===== src/rtl/shift_deserializer.sv =====
// Serial-in/parallel-out receiver with a valid/ready word output and a sticky overrun flag.
// Define SHIFT_DESER_PARITY_EN to append a trailing even-parity bit to every frame.
module shift_deserializer #(
    parameter int unsigned N = 5
) (
    input  logic         clk,
    input  logic         rst_n,
    input  logic         enable,
    input  logic         sync,
    input  logic         msb_first,
    input  logic         ser_in,
    input  logic         ser_valid,
    output logic [N-1:0] out_data,
    output logic         out_valid,
    input  logic         out_ready,
    output logic         busy,
    output logic         overrun,
    output logic         parity_err
);

`ifdef SHIFT_DESER_PARITY_EN
    localparam bit ParityEn = 1'b1;
`else
    localparam bit ParityEn = 1'b0;
`endif

    localparam int unsigned F  = ParityEn ? N + 1 : N;
    localparam int unsigned CW = $clog2(N + 2);

    logic [N-1:0]  shreg_q, shreg_d;
    logic [CW-1:0] bit_cnt_q, bit_cnt_d;
    logic          order_q, order_d;
    logic [N-1:0]  out_data_q, out_data_d;
    logic          out_valid_q, out_valid_d;
    logic          overrun_q, overrun_d;
    logic          parity_err_q, parity_err_d;
    logic          busy_q, busy_d;

    logic          accept;
    logic          complete;
    logic          is_parity_bit;
    logic          frame_order;
    logic [N-1:0]  frame_shreg;
    logic [CW-1:0] frame_cnt;
    logic [N-1:0]  shift_val;
    logic [N-1:0]  word;
    logic          word_perr;

    always_comb begin
        shreg_d      = shreg_q;
        bit_cnt_d    = bit_cnt_q;
        order_d      = order_q;
        out_data_d   = out_data_q;
        out_valid_d  = out_valid_q;
        overrun_d    = overrun_q;
        parity_err_d = parity_err_q;

        accept = enable & ser_valid;

        // sync discards the partial frame first, so a bit in the same cycle starts a new one
        frame_shreg = sync ? '0 : shreg_q;
        frame_cnt   = sync ? '0 : bit_cnt_q;
        frame_order = (frame_cnt == '0) ? msb_first : order_q;

        shift_val = frame_order ? {frame_shreg[N-2:0], ser_in}
                                : {ser_in, frame_shreg[N-1:1]};

        is_parity_bit = ParityEn && (frame_cnt == CW'(N));
        complete      = accept && (frame_cnt == CW'(F - 1));
        word          = is_parity_bit ? frame_shreg : shift_val;
        word_perr     = is_parity_bit ? ((^frame_shreg) ^ ser_in) : 1'b0;

        if (sync) begin
            shreg_d   = '0;
            bit_cnt_d = '0;
            overrun_d = 1'b0;
        end

        if (accept) begin
            order_d = frame_order;
            if (complete) begin
                shreg_d   = '0;
                bit_cnt_d = '0;
            end else begin
                shreg_d   = shift_val;
                bit_cnt_d = frame_cnt + CW'(1);
            end
        end

        if (complete) begin
            if (!out_valid_q || out_ready) begin
                out_data_d   = word;
                out_valid_d  = 1'b1;
                parity_err_d = word_perr;
            end else begin
                overrun_d = 1'b1;
            end
        end else if (out_valid_q && out_ready) begin
            out_valid_d = 1'b0;
        end

        busy_d = (bit_cnt_d != '0);
    end

    always_ff @(posedge clk or negedge rst_n) begin
        if (!rst_n) begin
            shreg_q      <= '0;
            bit_cnt_q    <= '0;
            order_q      <= 1'b1;
            out_data_q   <= '0;
            out_valid_q  <= 1'b0;
            overrun_q    <= 1'b0;
            parity_err_q <= 1'b0;
            busy_q       <= 1'b0;
        end else begin
            shreg_q      <= shreg_d;
            bit_cnt_q    <= bit_cnt_d;
            order_q      <= order_d;
            out_data_q   <= out_data_d;
            out_valid_q  <= out_valid_d;
            overrun_q    <= overrun_d;
            parity_err_q <= parity_err_d;
            busy_q       <= busy_d;
        end
    end

    assign out_data   = out_data_q;
    assign out_valid  = out_valid_q;
    assign busy       = busy_q;
    assign overrun    = overrun_q;
    assign parity_err = parity_err_q;

endmodule


===== config.mk =====
export PLATFORM = ihp-sg13g2
export DESIGN_NAME = shift_deserializer
export DESIGN_NICKNAME = d
export VERILOG_FILES = /design/src/rtl/shift_deserializer.sv
export SDC_FILE = /design/constraint.sdc
export NUM_CORES = 1
export LEC_CHECK = 0
export BUFFER_PORTS_ARGS = -buffer_cell sg13g2_buf_2
export CORE_AREA = 18 18 81 84
export DETAILED_ROUTE_END_ITERATION = 12
export DIE_AREA = 0 0 99 102
export PLACE_DENSITY = 0.78
export SYNTH_ARGS = -nofsm -noshare
export SYNTH_HDL_FRONTEND = slang
export SYNTH_SLANG_ARGS = --single-unit

===== constraint.sdc =====
create_clock -name clk -period 2.1 [get_ports clk]
set_clock_uncertainty 0.2 [all_clocks]
set_input_delay 0.21 -clock clk [delete_from_list [all_inputs] [get_ports clk]]
set_output_delay 0.21 -clock clk [all_outputs]
set_load 0.05 [all_outputs]

==> results.ini, run 1 <==
[die]
tap_cells = 0
initial_core_util = 0.439
ios = 17
rows = 17
dieArea_mm2 = 0.0101
die-height_um = 102
core_mm2 = 0.00401
die_x_um = 99

[synth]
synth.largest_area_cell = dfrbpq_1
syn_area_per_cell_um2 = 15.9
netlist.area_leader.share = 0.473
synth-main-ff-cell = dfrbpq_1
syn_area_mm2 = 0.00176
yosys_warnings = 1
ys_top_cells_by_area = dfrbpq_1, nand3_1, nand2_1
synthesis.nets = 119
ys_seq_area_frac = 0.473
ys_types = 27
syn_inst = 111
synth-seq-cells = 17

[pwr]
p_int_mw = 0.526
p_total_mw = 0.649
p_comb_frac = 0.104
p_clk_frac = 0.194
vdd_drop_max_mv = 1.58
power_switching_mw = 0.123
cellPowerDensity_mw_per_mm2 = 331
p_seq_frac = 0.702
switching_share = 0.189
p_leak_nw = 134

[sta]
fin_crit_sh = 0.688
setup_ws_ns = 0.656
finalCriticalPeriod_ns = 1.44
hold_violations = 0
fmax_mhz = 692
setup_violations = 0
drv_fanout = 0
fin_tns_setup_ns = 0
worst_slew_pin_slew_ns = 0.431
max_slew_margin = 0.828
finalMaxSlewViolations = 0
rsz0062_at_grt = no

[global_route]
grt_pass1_vias = 822
grt_usage = 0.0459
antenna_found_initial = 0
grt_pass1_wl_mm = 5.01
overflow = 0
grt_max_degree = 9

[worst_setup_path]
cp.arrival_ns = 1.31
cpPeakStageDelay_ns = 0.41
worstSetupPathType = reg -> reg
crit_slowest_cell = nand4_1
crit_fanout = 8
required_ns = 1.97
cp.buffers_inverters = 0
cp_cell_sequence = nor2b_1, nand4_1, or3_1, nand3_1
reg2reg_from = bit_cnt_q[2]$_DFF_PN0_
crit_path_end_kind = flip-flop
start_kind = flip-flop
cp-startpoint = bit_cnt_q[2]$_DFF_PN0_
path_delay_family = simple AND/OR/NAND/NOR gates

[drt]
drtPass1Iterations = 4
drc = 0
dr_total_vias = 845
wirelength_mm = 3.01
drtIter0Drc = 75
wl_metal2_mm = 1.74
route.metal3.wl_mm = 1.18
viasPerCell = 6.21
ant_nets = 0
dr_wl_metal4_um = 93
wl_per_cell_um = 22.2

[outcome]
status = finished, final reports clean

[placed_design]
gp_congestion = 0.459
portBuffers = 15
pre_cts_ws_ns = 0.675
hpwl_mm = 2.45

[clock_tree]
cts_num_sinks = 17
htreeDepth = 2
clock_latency_ns = 0.18
path_clk_slew_ns = 0.06
clk_path_buf_depth = 2
cts_tree = built
cts_made_buffers = 5
cts-root-buf = buf_2

[min_path]
hold_class = in -> reg
min_from = ser_in

[layout]
drive_gt1_frac = 0.154
fin_util = 0.489
num_antenna_cells = 0
area_growth_pct = 11.3
mostFrequentLayoutCells = buf_2, dfrbpq_1, nand3_1
nNetsFinal = 143
layout_commonest_cell = buf_2

[job]
drv_cap = 0

[final cells by class]
class	count	area, um^2
multi-input cells	84	829
clock buffers	5	45.4
clock inverters	3	16.3
repair buffers	24	220
fillers	252	2050
flip-flops and latches	17	833
inverters	2	10.9
tie cells	1	7.26
[power by group through the flow]
stage / Clock [mW] / Sequential (mW) / Combinational (mW)
after detailed placement: 0 / 0.463 / 0.0646
final: 0.126 / 0.456 / 0.0676
after floorplan: 0 / 0.464 / 0.0470
after global routing: 0.144 / 0.456 / 0.0758
after global placement: 0 / 0.463 / 0.0630
after CTS: 0.129 / 0.456 / 0.0663
[repair_timing]
item	CTS	global route
endpoints found under the hold margin	1	2
setup buffers	0	0
gates resized for setup	0	0
hold buffers	1	1
[stage by stage]
stage                     std cells  hold WS, ns  area, um^2
after floorplan                 111       0.0726        1760
after global placement          126       0.0746        1870
after detailed placement        126       0.0789        1870
after CTS                       135      0.00367        1950
after global routing            136       0.0505        1960
final                           136       0.0362        1960
[cell families after synthesis]
family / Yosys count / share of synthesized area
and+or+nand+nor: 61 / 0.317
AOI/OAI and AO/OA: 18 / 0.106
DFF: 17 / 0.473
buffers and inverters: 9 / 0.0525
muxes: 3 / 0.0309
xor gates and xnor gates: 2 / 0.0165
other: 1 / 0.00412
[flip-flops by register name, summed over array words and instances (netlist names)]
name,cells
shreg_q,5
overrun,1
bit_cnt_q,3
out_data,5
order_q,1
out_valid,1
busy,1
[per-layer routing]
metal	GRT usage	up-vias	share of wire
Metal1	-	446	-
Metal4	0	0	0.031
Metal3	0.0613	22	0.39
Metal2	0.129	377	0.58
Metal5	0	-	0
[worst paths after layout]
kind	to	slack, ns	cells after the start
setup / recovery	out_data[0]$_DFFE_PN0P_	0.66	4
hold / removal	shreg_q[0]$_DFF_PN0_	0.04	3
setup reg to reg	out_data[0]$_DFFE_PN0P_	0.66	4
hold reg to reg	out_data[4]$_DFFE_PN0P_	0.09	2
max in group asynchronous	out_valid$_DFFE_PN0P_	1.05	3
min in group asynchronous	out_data[2]$_DFFE_PN0P_	0.38	2
[synth_stat cells (all sizes together) (2+ instances only)]
library cell	instances
inv	2
or3	2
nand2b	5
and2	6
nand2	10
nand4	4
a21o	4
nor2b	7
mux2	3
buf	7
nand3	15
nand3b	2
a22oi	2
o21ai	8
nor2	6
nor3	2
a21oi	3
dfrbpq	17
[tightest hold or removal path, delay by kind of cell]
kind | cells | cell delay [ns]
buf+inv | 1 | 0.07
simple gates | 2 | 0.11
Power figures use the tool's default switching activity.
==> run 2, diff against run 1 <==
--- a/config.mk
+++ b/config.mk
@@ -9,7 +9,7 @@
 export CORE_AREA = 18 18 81 84
 export DETAILED_ROUTE_END_ITERATION = 12
 export DIE_AREA = 0 0 99 102
-export PLACE_DENSITY = 0.78
+export PLACE_DENSITY = 0.8
 export SYNTH_ARGS = -nofsm -noshare
 export SYNTH_HDL_FRONTEND = slang
 export SYNTH_SLANG_ARGS = --single-unit
==> constraint.sdc (replaced) <==
create_clock -name clk -period 1.3 [get_ports clk]
set_clock_uncertainty 0.2 [all_clocks]
set_input_delay 0.13 -clock clk [delete_from_list [all_inputs] [get_ports clk]]
set_output_delay 0.13 -clock clk [all_outputs]
set_load 0.05 [all_outputs]
==> run 2 against run 1 <==
Against the previous run:
- the flow now finishes with violations (negative setup slack)
- clock power increased by 59%
- register-to-register slack got worse by 0.60 ns
- count of clock-buffer cells in the layout unchanged
- final cell count increased by 5.1%
- die area unchanged
- largest cell class is now multi-input combinational cells
- largest power group unchanged
- highest routed layer unchanged
==> results.ini, run 2 (same netlist as run 1, synthesis figures left out) <==
[worst_setup_path]
required_ns = 1.17  ; was 1.97 ns
path_delay_family = buffers and inverters  ; was simple AND/OR/NAND/NOR gates
cpPeakStageDelay_ns = 0.43  ; was 0.41 ns
reg2reg_from = bit_cnt_q[1]$_DFF_PN0_  ; was bit_cnt_q[2]$_DFF_PN0_
start_kind = input port  ; was flip-flop
crit_fanout = 4  ; was 8
crit_path_frequent_cell = dlygate4sd3_1
worstSetupPathType = in -> reg  ; was reg -> reg
cp.buffers_inverters = 3  ; was 0
crit_path_end_kind = flip-flop  ; unchanged
cp.arrival_ns = 1.18  ; was 1.31 ns
crit_slowest_cell = dlygate4sd3_1  ; was nand4_1
cp_cell_sequence = buf_2, dlygate4sd3_1, nand2_1, dlygate4sd3_1, a22oi_1  ; was nor2b_1, nand4_1, or3_1, nand3_1
cp-startpoint = enable  ; was bit_cnt_q[2]$_DFF_PN0_

[layout]
register_area_um2 = 836  ; was 833 um^2
nNetsFinal = 150  ; was 143
drive_gt1_frac = 0.189  ; was 0.154
nFillCells = 229  ; was 252
num_antenna_cells = 0  ; unchanged
mostFrequentLayoutCells = buf_2, nand3_1, dfrbpq_1  ; was buf_2, dfrbpq_1, nand3_1
multiInputGateArea_um2 = 838  ; was 829 um^2
fin_cells = 143  ; was 136
layout_commonest_cell = buf_2  ; unchanged
fin_util = 0.515  ; was 0.489
area_growth_pct = 17.2  ; was 11.3%

[outcome]
violations = negative setup slack
status = finished, violations left  ; was finished, final reports clean

[sta]
finalMaxSlewViolations = 0  ; unchanged
rsz0062_at_grt = yes  ; was no
finalCriticalPeriod_ns = 1.32
fmax_mhz = 759
hold_slack_ns = 0.0562  ; was 0.0362 ns
fin_tns_setup_ns = -0.0174  ; was 0 ns
hold_violations = 0  ; unchanged
fin_crit_sh = 1.01
drv_fanout = 0  ; unchanged
setup_ws_ns = -0.0174  ; was 0.656 ns
setup_violations = 1  ; was 0
worst_slew_pin_slew_ns = 0.248  ; was 0.431 ns
max_slew_margin = 0.901  ; was 0.828

[clock_tree]
clk_path_buf_depth = 2  ; unchanged
cts-root-buf = buf_2  ; unchanged
htreeDepth = 2  ; unchanged
cts_made_buffers = 5  ; unchanged
cts_num_sinks = 17  ; unchanged
path_clk_slew_ns = 0.06  ; about the same
clock_latency_ns = 0.19  ; was 0.18 ns
cts_tree = built  ; unchanged

[placed_design]
portBuffers = 15  ; unchanged
gp_congestion = 0.458  ; was 0.459
dp.cells = 128  ; was 126
hpwl_mm = 2.66  ; was 2.45 mm

[global_route]
antenna_found_initial = 0  ; unchanged
grt_usage = 0.0509  ; was 0.0459
grt_pass1_wl_mm = 5.57  ; was 5.01 mm
grt_max_degree = 9  ; unchanged
grt_pass1_vias = 868  ; was 822
overflow = 0  ; unchanged

[drt]
wl_metal2_mm = 1.82  ; was 1.74 mm
drtIter0Drc = 108  ; was 75
drtPass1Iterations = 4  ; unchanged
dr_total_vias = 938  ; was 845
ant_nets = 0  ; unchanged
wl_per_cell_um = 23.9  ; was 22.2 um
viasPerCell = 6.56  ; was 6.21
drc = 0  ; unchanged
wirelength_mm = 3.42  ; was 3.01 mm
dr_wl_metal4_um = 337  ; was 93 um
route.metal3.wl_mm = 1.27  ; was 1.18 mm

[die]
tap_cells = 0  ; unchanged
core_mm2 = 0.00401  ; unchanged
rows = 17  ; unchanged
die-height_um = 102  ; unchanged
die_x_um = 99  ; unchanged
dieArea_mm2 = 0.0101  ; unchanged
initial_core_util = 0.439  ; unchanged
ios = 17  ; unchanged

[pwr]
vdd_drop_max_mv = 4.55  ; was 1.58 mV
p_leak_nw = 134  ; about the same
p_total_mw = 1.06  ; was 0.649 mW
cellPowerDensity_mw_per_mm2 = 514  ; was 331 mW/mm^2

[min_path]
min_from = sync  ; was ser_in
hold_class = in -> reg  ; unchanged

[job]
drv_cap = 0  ; unchanged

## run 2: cell types whose count changed in the layout (fill, tap and decap cells not counted), sizes merged
cell / delta
buf: +3
dlygate4sd3: +4
## run 2: path summary, 6_finish.rpt
kind	to	slack, ns	depth (start not counted)
setup reg to reg	out_data[0]$_DFFE_PN0P_	0.06	6
hold / removal	bit_cnt_q[1]$_DFF_PN0_	0.06	3
max in group asynchronous	order_q$_DFFE_PN1P_	0.31	3
hold reg to reg	out_data[4]$_DFFE_PN0P_	0.09	2
min in group asynchronous	out_data[3]$_DFFE_PN0P_	0.28	2
setup / recovery	busy$_DFF_PN0_	-0.02	5
## run 2: final cells by class
type	count	share of cell area
multi-input cells	84	0.406
flip-flops and latches	17	0.405
repair buffers	31	0.150
clock buffers	5	0.0220
clock inverters	3	0.00791
inverters	2	0.00527
tie cells	1	0.00351
## run 2: through the flow
step,area [um^2],setup slack [ns]
after floorplan,1760,0.0948
after global placement,1890,0.0989
after detailed placement,1890,0.0367
after CTS,2040,0.0127
after global routing,2060,-0.0134
final,2060,-0.0174
## run 2: layer usage
layer | GRT usage | part of all wire | vias up
Metal5 | 0 | 0 | -
Metal4 | 0 | 0.098 | 0
Metal3 | 0.0650 | 0.37 | 58
Metal2 | 0.147 | 0.53 | 418
Metal1 | - | - | 462
## run 2: power by group
group          switching (mW)  internal, mW
clock                   0.117        0.0832
sequential             0.0128         0.726
combinational          0.0714        0.0515
## run 2: what timing repair did
action,in CTS,in global routing
hold endpoints to repair,6,0
setup endpoints to repair,0,8
resized for setup,0,4
setup buffers,0,1
hold buffers,6,0
## run 2: worst min-delay path: stages
cell and delay, ns:
buf_2 0.09, buf_1 0.14, nor2_1 0.06
